===== src/rtl/apb_slave_pkg.sv =====
// Shared constants and types for the APB register-bank completer.
package apb_slave_pkg;

  localparam int NUM_RW = 6;

  localparam logic [4:0] REG0    = 5'h00;
  localparam logic [4:0] REG1    = 5'h04;
  localparam logic [4:0] REG2    = 5'h08;
  localparam logic [4:0] REG3    = 5'h0C;
  localparam logic [4:0] REG4    = 5'h10;
  localparam logic [4:0] REG5    = 5'h14;
  localparam logic [4:0] ID_OFF  = 5'h18;
  localparam logic [4:0] CNT_OFF = 5'h1C;

  localparam logic [31:0] DEFAULT_ID = 32'hA2B0_0001;

  typedef enum logic {IDLE, ACCESS} state_e;

endpackage


===== src/rtl/apb_wait_ctr.sv =====
// Loadable 4-bit down-counter that counts out access-phase wait states.
module apb_wait_ctr (
  input  logic       clk,
  input  logic       rst,
  input  logic       load,
  input  logic [3:0] load_val,
  input  logic       en,
  output logic       zero
);

  logic [3:0] cnt_q;

  always_ff @(posedge clk or posedge rst) begin
    if (rst)                     cnt_q <= 4'd0;
    else if (load)               cnt_q <= load_val;
    else if (en && cnt_q != 4'd0) cnt_q <= cnt_q - 4'd1;
  end

  assign zero = (cnt_q == 4'd0);

endmodule


===== src/rtl/apb_slave_regs.sv =====
// APB completer: six RW registers, RO ID and RO transfer counter, with
// programmable wait states and PSLVERR on bad address / RO writes.
module apb_slave_regs
  import apb_slave_pkg::*;
#(
  parameter int          WAIT_STATES = 0,
  parameter logic [31:0] ID_VALUE    = DEFAULT_ID,
  parameter logic [31:0] RW_RESET    = 32'h0000_0000
) (
  input  logic        HCLK,
  input  logic        HRESET,
  input  logic        PSEL,
  input  logic        PENABLE,
  input  logic        PWRITE,
  input  logic [15:0] PADDR,
  input  logic [31:0] PWDATA,
  output logic [31:0] PRDATA,
  output logic        PREADY,
  output logic        PSLVERR,
  output logic [31:0] ctrl_out
);

  localparam logic [3:0] WS = 4'(WAIT_STATES);

  state_e      state_q, state_d;
  logic [31:0] rw_q [NUM_RW];
  logic [31:0] xfer_cnt_q;
  logic [31:0] rdata_mux;
  logic        setup, access_ph, wait_zero, ctr_load;
  logic        ready_int, violation, err, wr_commit;

  assign setup     = PSEL && !PENABLE;
  assign access_ph = PSEL && PENABLE;
  assign err       = (PADDR[1:0] != 2'b00) || (PADDR[15:5] != 11'd0) ||
                     (PWRITE && (PADDR[4:0] == ID_OFF || PADDR[4:0] == CNT_OFF));

  apb_wait_ctr u_wait (
    .clk      (HCLK),
    .rst      (HRESET),
    .load     (ctr_load),
    .load_val (WS),
    .en       (state_q == ACCESS),
    .zero     (wait_zero)
  );

  always_ff @(posedge HCLK or posedge HRESET) begin
    if (HRESET) state_q <= IDLE;
    else        state_q <= state_d;
  end

  always_comb begin
    state_d   = state_q;
    ctr_load  = 1'b0;
    ready_int = 1'b0;
    violation = 1'b0;
    case (state_q)
      IDLE: begin
        // Enable without a setup cycle: complete with error so the master cannot hang.
        violation = access_ph;
        if (setup) begin
          state_d  = ACCESS;
          ctr_load = 1'b1;
        end
      end
      ACCESS: begin
        ready_int = access_ph && wait_zero;
        if (!PSEL || ready_int) state_d = IDLE;
        else if (setup)         ctr_load = 1'b1;
      end
      default: state_d = IDLE;
    endcase
    PREADY  = !HRESET && (ready_int || violation);
    PSLVERR = !HRESET && ((ready_int && err) || violation);
    PRDATA  = (!HRESET && ready_int && !PWRITE && !err) ? rdata_mux : 32'd0;
  end

  assign wr_commit = ready_int && PWRITE && !err;

  always_comb begin
    rdata_mux = 32'd0;
    case (PADDR[4:0])
      REG0:    rdata_mux = rw_q[0];
      REG1:    rdata_mux = rw_q[1];
      REG2:    rdata_mux = rw_q[2];
      REG3:    rdata_mux = rw_q[3];
      REG4:    rdata_mux = rw_q[4];
      REG5:    rdata_mux = rw_q[5];
      ID_OFF:  rdata_mux = ID_VALUE;
      CNT_OFF: rdata_mux = xfer_cnt_q;
      default: rdata_mux = 32'd0;
    endcase
  end

  for (genvar i = 0; i < NUM_RW; i++) begin : g_rw
    always_ff @(posedge HCLK or posedge HRESET) begin
      if (HRESET)                                 rw_q[i] <= RW_RESET;
      else if (wr_commit && PADDR[4:2] == 3'(i)) rw_q[i] <= PWDATA;
    end
  end

  // Counts every completion, errored or not; reads see the pre-increment value.
  always_ff @(posedge HCLK or posedge HRESET) begin
    if (HRESET)         xfer_cnt_q <= 32'd0;
    else if (ready_int) xfer_cnt_q <= xfer_cnt_q + 32'd1;
  end

  assign ctrl_out = rw_q[0];

endmodule


===== config.mk =====
export PLATFORM = asap7
export DESIGN_NAME = apb_slave_regs
export DESIGN_NICKNAME = d
export VERILOG_FILES = /design/src/rtl/apb_slave_pkg.sv /design/src/rtl/apb_wait_ctr.sv /design/src/rtl/apb_slave_regs.sv
export SDC_FILE = /design/constraint.sdc
export NUM_CORES = 1
export LEC_CHECK = 0
export ABC_CLOCK_PERIOD_IN_PS = 1230
export BUFFER_PORTS_ARGS = -buffer_cell BUFx2_ASAP7_75t_R
export CORE_UTILIZATION = 60
export CORNER = BC
export DETAILED_ROUTE_END_ITERATION = 8
export PLACE_DENSITY = 0.78
export SLEW_MARGIN = 20
export SYNTH_ARGS = -nofsm -noshare
export SYNTH_HDL_FRONTEND = slang
export SYNTH_SLANG_ARGS = --single-unit

===== constraint.sdc =====
# times in ps, capacitances in fF
create_clock -name HCLK -period 1230 [get_ports HCLK]
set_clock_uncertainty 10 [all_clocks]
set_input_delay 307.5 -clock HCLK [delete_from_list [all_inputs] [get_ports HCLK]]
set_output_delay 307.5 -clock HCLK [all_outputs]
set_load 2 [all_outputs]

== Word level (Yosys, flattened, before mapping) ==
Index checks and enable logic that the tools add are counted.

* Add/subtract/negate cells: 2
* Equality and inequality tests: 12
* Multiplexer cells: 11
* Bitwise logic cells: 1
* Reductions and logical operators: 37

{| class="wikitable"
|+ Operator list
! kind !! number
|-
| case mux 32 bit (8 select lines) || 1
|-
| adder 32 x 1 -> 32 bit (second input constant) || 1
|-
| 2-to-1 mux 32 bit || 1
|-
| == test 5 bit (second input constant) || 4
|-
| logical AND 1 bit || 19
|-
| nonzero test 11 bit || 1
|-
| == test 5 x 4 -> 1 bit (second input constant) || 2
|-
| 2-to-1 mux 4 bit || 2
|-
| == test 3 x 2 -> 1 bit (second input constant) || 2
|-
| == test 3 bit (second input constant) || 2
|-
| logical OR 1 bit || 6
|-
| == test 5 x 3 -> 1 bit (second input constant) || 1
|-
| logical NOT 1 bit || 5
|-
| logical NOT 5 bit || 1
|-
| 2-to-1 mux 1 bit || 5
|-
| logical NOT 4 bit || 1
|-
| case mux 1 bit (2 select lines) || 2
|-
| nonzero test 2 bit || 2
|-
| nonzero test 4 bit || 1
|-
| subtractor 4 x 1 -> 4 bit (second input constant) || 1
|-
| == test 3 x 1 -> 1 bit (second input constant) || 1
|-
| logical NOT 3 bit || 1
|-
| inverter 1 bit || 1
|}

* Flip-flop bits (word level): 229
* Input port bits: 53
* Output and inout bits: 66

== Depth between registers and ports, before layout ==
Gate-level depths: netlist of run 1.

* Depth in word-level cells: 7
* Mapped depth: 8
* Gate-level depth less buffers: 5

== By module ==
A second synthesis of run 1 with hierarchy kept.

* Cell total of the unflattened synthesis: 1285
* Area, all modules: 194.585 sq um

{| class="wikitable"
|+ Modules (own cells, without submodules)
! module !! instances !! cells each !! area each (sq um) !! sequential area each (sq um)
|-
| apb_slave_regs || 1 || 1258 || 190.794 || 85.293
|-
| apb_wait_ctr || 1 || 27 || 3.791 || 1.516
|}

== Worst setup path before layout of run 1 ==
OpenSTA, ideal clock, no wires.

* Path type: input -> output
* Start: input HRESET
* End: output PSLVERR
* Arrival time: 904.3 ps
* Data required time: 912.5 ps
* Slack: 8.2 ps
* Stages: 3
* Path through: INVx1 -> AND4x1 -> OA21x2

* Cells in the longest elaborated chain, start to end: 2

{| class="wikitable"
|+ RTL lines
! what !! line !! RTL
|-
| start, declared || apb_slave_regs.sv:11 || <nowiki>input logic HRESET,</nowiki>
|-
| logical NOT 1 bit (no source line) || -- ||
|-
| logical AND 1 bit || apb_slave_regs.sv:73 || <nowiki>PSLVERR = !HRESET && ((ready_int && err) || violation);</nowiki>
|-
| end, declared || apb_slave_regs.sv:19 || <nowiki>output logic PSLVERR,</nowiki>
|}

No other way between the ends.

== Final worst setup path of run 1 ==
* Start: input PADDR[2]
* End: output PRDATA[11]

* Cells in the longest elaborated chain, start to end: 7
* Elaborated cells between the ends (all ways): 15
* Classes of those cells: 7 x eq/ne; 2 x mux; 6 x reduce/logical

{| class="wikitable"
|+ RTL lines
! what !! line !! RTL
|-
| start, declared || apb_slave_regs.sv:15 || <nowiki>input logic [15:0] PADDR,</nowiki>
|-
| == test 5 bit || apb_slave_regs.sv:35, apb_slave_regs.sv:81 ||
|-
| logical OR 1 bit || apb_slave_regs.sv:35 || <nowiki>(PWRITE && (PADDR[4:0] == ID_OFF || PADDR[4:0] == CNT_OFF));</nowiki>
|-
| logical AND 1 bit || apb_slave_regs.sv:35 ||
|-
| logical OR 1 bit || apb_slave_regs.sv:34 || <nowiki>assign err = (PADDR[1:0] != 2'b00) || (PADDR[15:5] != 11'd0) ||</nowiki>
|-
| logical NOT 1 bit || apb_slave_regs.sv:74 || <nowiki>PRDATA = (!HRESET && ready_int && !PWRITE && !err) ? rdata_mux : 32'd0;</nowiki>
|-
| logical AND 1 bit || apb_slave_regs.sv:74 ||
|-
| 2-to-1 mux 32 bit (*) || apb_slave_regs.sv:74 ||
|-
| end, declared || apb_slave_regs.sv:17 || <nowiki>output logic [31:0] PRDATA,</nowiki>
|}

Mark *: on every way between the ends. The rest lies on a longest branch, timed or not.

==> results of run 1 <==
[worst max-delay path: cells and delay by family]
kind,cells,cell delay [ps]
and+or+nand+nor,4,168
AOI/OAI and AO/OA,1,56
buffers and inverters,2,37
[per-layer routing]
metal	track usage, %	part of all wire [%]	vias to the layer above
M1	-	-	4304
M2	32.3	35	6836
M3	26.0	48	958
M4	3.39	14	110
M5	2.11	2.6	2
M6	0	0	0
M7	0	0	-
[cells by family after synthesis]
kind of cell	after synthesis	share of synthesized area (%)
flops	229	49.4
other cells	1	0.0249
buf+inv	300	9.25
simple gates	347	17.7
compound gates	313	21.0
xor+xnor	28	2.56
[synthesized netlist by cell type, types with 6 or more instances]
library cell	n
NOR2x1	32
OR3x1	32
BUFx2	90
AND2x2	10
OA211x2	15
OR2x2	201
OA222x2	26
DFFASRHQNx1	229
OR4x1	20
XOR2x2	23
INVx1	200
OA21x2	196
AOI21x1	8
NAND2x1	8
OA22x2	62
AND3x1	26
AND5x1	6
BUFx3	9
[flip-flops by register name, indices dropped and copies added (netlist names)]
register / count
ctrl_out: 32
u_wait.cnt_q: 4
xfer_cnt_q: 32
rw_q: 160
state_q: 1
[power by group through the flow]
stage	combinational (W)	clock (W)	sequential, W
after global routing	0.0000494	0.000234	0.000193
after detailed placement	0.0000463	0	0.000196
final	0.0000469	0.000225	0.000192
after global placement	0.0000458	0	0.000196
after CTS	0.0000465	0.000226	0.000192
after floorplan	0.0000371	0	0.000193
[layout make-up]
class	instances	area, sq um
repair buffers	121	8.92
clock buffers	44	6.42
tie cells	229	10.0
flip-flops and latches	229	86.8
multi-input cells	688	72.6
inverters	200	8.78
well taps	126	3.67
fillers	1555	93.1
[stage by stage]
step,setup WS (ps),power (W),utilization [%]
5_1_grt,329,0.000476,67.9
3_5_place_dp,337,0.000242,65.7
4_1_cts,337,0.000464,67.9
3_3_place_gp,340,0.000241,65.7
2_1_floorplan,8.24,0.000231,-
6_report,330,0.000464,67.9
[how the worst max path moves through the flow]
| stage | from | end | cells past startpoint | slack, ps |
|---|---|---|---|---|
| detailed placement | PADDR[2] | PRDATA[30] | 7 | 337 |
| floorplan | HRESET | PSLVERR | 3 | 8 |
| global route | PADDR[2] | PRDATA[30] | 7 | 329 |
| finish | PADDR[2] | PRDATA[11] | 7 | 330 |
| CTS | PADDR[2] | PRDATA[30] | 7 | 337 |
| global placement | PADDR[2] | PRDATA[30] | 7 | 340 |
==> results.yml, run 1 <==
yosys:
  netlist.area_leader.share_pct: 49.4
  synth_flop_cell: "DFFASRHQNx1"
  synth-async-reset-ratio_pct: 100
  synth_cell_types: 27
  ys_seq_area_share_pct: 49.4
  avgSynthCellArea_sq_um: 0.144
  synthTopCellsByArea: "DFFASRHQNx1, OA21x2, OR2x2"
  netlist_instances: 1218
  ys_ff_latch: 229
  yosys.area.top_type: "DFFASRHQNx1"
  ys_warn_count: 1
  syn_area_sq_um: 176
worst_setup_path:
  ff2ff_setup_slack_ps: 879
  cp-end-kind: "output pin"
  cp_cell_sequence: "BUFx2 > OR3x1 > OR3x1 > OA222x2 > AND3x1 > NOR2x1 > BUFx2"
  cp_slowest_cell: "OR3x1"
  critPathKind: "in2out"
  reg2reg_depth: 5
  r2r_start: "u_wait.cnt_q[0]"
  r2r-end: "rw_q[15]"
  start_kind: "input port"
  slowest_delay_ps: 102
  path_max_fanout: 32
  crit_arrival_ps: 583
  required_ps: 913
power:
  p_switching_w: 0.000137
  ir_drop_mv: 0.903
  power_density_nw_per_um2: 2350
  clkPwrFrac_pct: 48.5
  combPwrFrac_pct: 10.1
  p_sw_share_pct: 29.5
  p_int_w: 0.000327
  p_leak_nw: 107
  power_frac_seq_pct: 41.4
floorplan:
  core-area_sq_um: 290
  die_area_sq_um: 365
  dieHeight_um: 19.1
  die_w_um: 19.1
  initial_core_util_pct: 60.5
  rows: 63
  io_pins: 119
clock_tree:
  cts_setup_buffers: 0
  hold_buffers: 0
  htreeDepth: 1
  cts_tree: "done"
  cts-root-buf: "BUFx4"
  cts_sinks: 229
  cts.clk_slew.worst_paths_ps: 12
  cts_resized: 0
  cts_buffers: 26
  clkLatencyLatePin_ps: 73
  clock_path_buffers: 3
timing:
  rsz0062_at_grt: "false"
  setup_viol: 0
  final_hold_viol_count: 0
  hold_ws_ps: 44.3
  timing.final.max_slew_violations: 0
  tns_ps: 0
  max_freq_mhz: 1110
  slew_headroom_pct: 29.2
  layout_worst_path_cycle_share_pct: 73.2
  period_minus_slack_ps: 900
  worst_pin_slew_ps: 227
routing:
  drc: 0
  vias_per_cell: 7.46
  firstDrtPassIters: 4
  route.m3.wl_um: 1890
  initialDrtViolationCount: 333
  wl_per_cell_um: 2.39
  wl_um: 3920
  wl_m4_um: 538
  detail-route-antenna-nets: 0
  wirelength_m2_um: 1390
  vias: 12200
cells_and_area:
  mostFrequentLayoutCells: "DFFASRHQNx1, TIEHIx1, OR2x2, INVx1, OA21x2"
  nets: 1548
  drive_above_1_share_pct: 46.7
  syn2layout_area_growth_pct: 12.3
  diodes: 0
  instances_no_fill: 1637
  fin_area_sq_um: 197
place:
  placed_area_sq_um: 191
  place_congestion: 0.562
  port_buffers: 118
  dp_hpwl_um: 2280
  dp.cells: 1593
min_path:
  holdPathEnd: "u_wait.cnt_q[3]"
  min_delay_path_depth: 2
  hold_path_class: "reg2reg"
  hold_start: "u_wait.cnt_q[3]"
global_route:
  gr-total-overflow: 0
  grt_use_total_pct: 13.0
  grt_max_degree: 131
  grt_pass1_wl_um: 6060
  grt_pass1_vias: 11200
status:
  status: "finished clean"
run:
  max_cap_viol_count: 0
Note: power is estimated with default switching activity, not from simulation.
==> inputs of run 2 (changes only) <==
--- a/config.mk
+++ b/config.mk
@@ -5,12 +5,13 @@
 export SDC_FILE = /design/constraint.sdc
 export NUM_CORES = 1
 export LEC_CHECK = 0
-export ABC_CLOCK_PERIOD_IN_PS = 1230
+export ABC_AREA = 1
+export ABC_CLOCK_PERIOD_IN_PS = 940
 export BUFFER_PORTS_ARGS = -buffer_cell BUFx2_ASAP7_75t_R
-export CORE_UTILIZATION = 60
+export CORE_UTILIZATION = 61
 export CORNER = BC
 export DETAILED_ROUTE_END_ITERATION = 8
-export PLACE_DENSITY = 0.78
+export PLACE_DENSITY = 0.79
 export SLEW_MARGIN = 20
 export SYNTH_ARGS = -nofsm -noshare
 export SYNTH_HDL_FRONTEND = slang
==> constraint.sdc (replaced) <==
# times in ps, capacitances in fF
create_clock -name HCLK -period 940 [get_ports HCLK]
set_clock_uncertainty 10 [all_clocks]
set_input_delay 235 -clock HCLK [delete_from_list [all_inputs] [get_ports HCLK]]
set_output_delay 235 -clock HCLK [all_outputs]
set_load 2 [all_outputs]
==> run 2 against run 1 <==
  * Total power rose by 35%
  * Combinational power rose by 67%
  * First-iteration DRC count rose by 13%
  * Synthesized area rose by 14%
  * Sequential share of layout area fell by 5.3 points
  * Sequential cell count did not move
  * Sequential power rose by 33%
  * Clock power rose by 31%
  * Critical endpoint is now PRDATA[31]
==> results.yml, run 2 <==
timing:
  timing.final.max_slew_violations: 0
  layout_worst_path_cycle_share_pct: 84.2
  final_hold_viol_count: 0
  setup_slack_ps: 148
  worst_pin_slew_ps: 226
  max_freq_mhz: 1260
  setup_viol: 0
  tns_ps: 0
  period_minus_slack_ps: 792
  rsz0062_at_grt: "false"
  slew_headroom_pct: 29.4
routing:
  drc: 0
  firstDrtPassIters: 4
  wl_um: 4530
  vias_per_cell: 7.68
  detail-route-antenna-nets: 0
  wl_per_cell_um: 2.50
  vias: 13900
  initialDrtViolationCount: 377
clock_tree:
  cts_setup_buffers: 0
  cts_buffers: 27
  htreeDepth: 1
  cts-root-buf: "BUFx4"
  clkLatencyLatePin_ps: 75
  cts_sinks: 229
  hold_buffers: 0
  clock_path_buffers: 3
  cts.clk_slew.worst_paths_ps: 11
  cts_tree: "done"
  cts_resized: 0
yosys:
  synth_common_cells: "DFFASRHQNx1, INVx1, OAI21x1"
  avgSynthCellArea_sq_um: 0.146
  synth_comb_area_leader: "compound AO/OA/AOI/OAI gates"
  synth-async-reset-ratio_pct: 100
  synth_cell_types: 30
  ys_warn_count: 1
  synth_xor_xnor_area_share_pct: 2.23
  synth_flop_cell: "DFFASRHQNx1"
  ys_seq_area_share_pct: 43.2
  ys_ff_latch: 229
  yosys.area_share.simple_pct: 20.7
  yosys.area.top_type: "DFFASRHQNx1"
  netlist_instances: 1377
  yosysMostFrequentCell: "DFFASRHQNx1"
  synthTopCellsByArea: "DFFASRHQNx1, OAI21x1, NAND3x1"
  netlist.area_leader.share_pct: 43.2
  synthAdderAreaFrac_pct: 0
  syn_area_sq_um: 201
  synth-compound-area-share_pct: 24.8
cells_and_area:
  nets: 1721
  mostFrequentLayoutCells: "DFFASRHQNx1, TIEHIx1, INVx1, OAI21x1, BUFx2"
  multi_input_area_sq_um: 95.9
  largest_reg_flops: 160
  instances_no_fill: 1815
  regMostFlops: "rw_q"
  diodes: 0
  seqCellArea_sq_um: 86.8
  fillCellCount: 1690
  drive_above_1_share_pct: 18.8
  syn2layout_area_growth_pct: 11.7
worst_setup_path:
  required_ps: 695
  r2r_start: "u_wait.cnt_q[0]"
  r2r-end: "ctrl_out[17]"
  reg2reg_depth: 8
  critPathKind: "in2out"
  start_kind: "input port"
  ff2ff_setup_slack_ps: 524
  path_max_fanout: 18
  cp-end-kind: "output pin"
  crit_arrival_ps: 547
status:
  status: "finished clean"
floorplan:
  io_pins: 119
  dieHeight_um: 20.2
  die_w_um: 20.2
  core-area_sq_um: 322
  rows: 66
  initial_core_util_pct: 62.3
  die_area_sq_um: 406
place:
  dp.cells: 1767
  place_congestion: 0.574
  pre_cts_ws_ps: 155
  port_buffers: 118
  dp_hpwl_um: 2930
global_route:
  grt_use_total_pct: 13.5
  grt_max_degree: 115
  gr-total-overflow: 0
  grt_pass1_wl_um: 6940
  grt_pass1_vias: 12500
min_path:
  holdPathEnd: "rw_q[60]"
  hold_start: "rw_q[60]"
  hold_path_class: "reg2reg"
  min_delay_path_depth: 3
power:
  finalPower_w: 0.000629
  ir_drop_mv: 1.02
  power_density_nw_per_um2: 2800
  p_leak_nw: 118
run:
  max_cap_viol_count: 0
[run 2: changes by cell type after synthesis, sizes merged, moves of 46 or more]
cell | previous run | this run
NOR2 | 32 | 78
OA21 | 196 | 32
NAND2 | 8 | 171
AO21 | 1 | 61
OA22 | 62 | 3
OR2 | 201 | 0
OAI21 | 5 | 195
NAND3 | 0 | 73
[run 2: logic make-up after synthesis]
| kind of cell | count (synthesis) |
|---|---|
| AO/OA/AOI/OAI | 424 |
| AND/OR/NAND/NOR | 369 |
| buffers and inverters | 326 |
| flip-flops | 229 |
| XOR/XNOR | 28 |
| other | 1 |
[run 2: per-layer routing]
metal	global-route usage (%)	routed length, um
M2	32.6	1480
M3	27.7	2240
M4	3.59	703
M5	2.13	109
M6	0	3
M7	0	0
[run 2: report_power, final]
group	internal, W	leakage, nW	total (W)	switching, W
logic	0.0000210	87.3	0.0000785	0.0000575
registers	0.000247	25.0	0.000255	0.00000816
clock network	0.000165	5.24	0.000295	0.000130
[run 2: worst max-delay path by stage]
stage | from | endpoint | cells past startpoint
after floorplan | HRESET | PRDATA[10] | 7
after global placement | PADDR[4] | PRDATA[14] | 10
after detailed placement | PADDR[4] | PRDATA[14] | 10
after CTS | PADDR[4] | PRDATA[14] | 10
after global routing | PADDR[4] | PRDATA[0] | 9
final | PADDR[4] | PRDATA[31] | 9
[run 2: metrics by stage]
step / utilization (%) / hold WS [ps] / cell area [sq um]
floorplan: - / 33.4 / 211
global placement: 67.3 / 34.6 / 217
detailed placement: 67.3 / 34.9 / 217
CTS: 69.2 / 35.3 / 223
global route: 69.6 / 37.5 / 224
finish: 69.6 / 35.4 / 224
[run 2: area by class of cell]
class	instances	share of cell area [%]
repair buffers	143	5.33
multi-input cells	821	42.7
inverters	217	4.25
flip-flops and latches	229	38.7
clock buffers	44	2.81
well taps	132	1.72
tie cells	229	4.46
[run 2: worst max-delay path, stage by stage]
cell,delay [ps]
BUFx2,16
INVx1,23
AND3x1,76
NAND2x2,9
BUFx3,33
INVx1,76
AOI211x1,38
AOI21x1,14
BUFx2,20
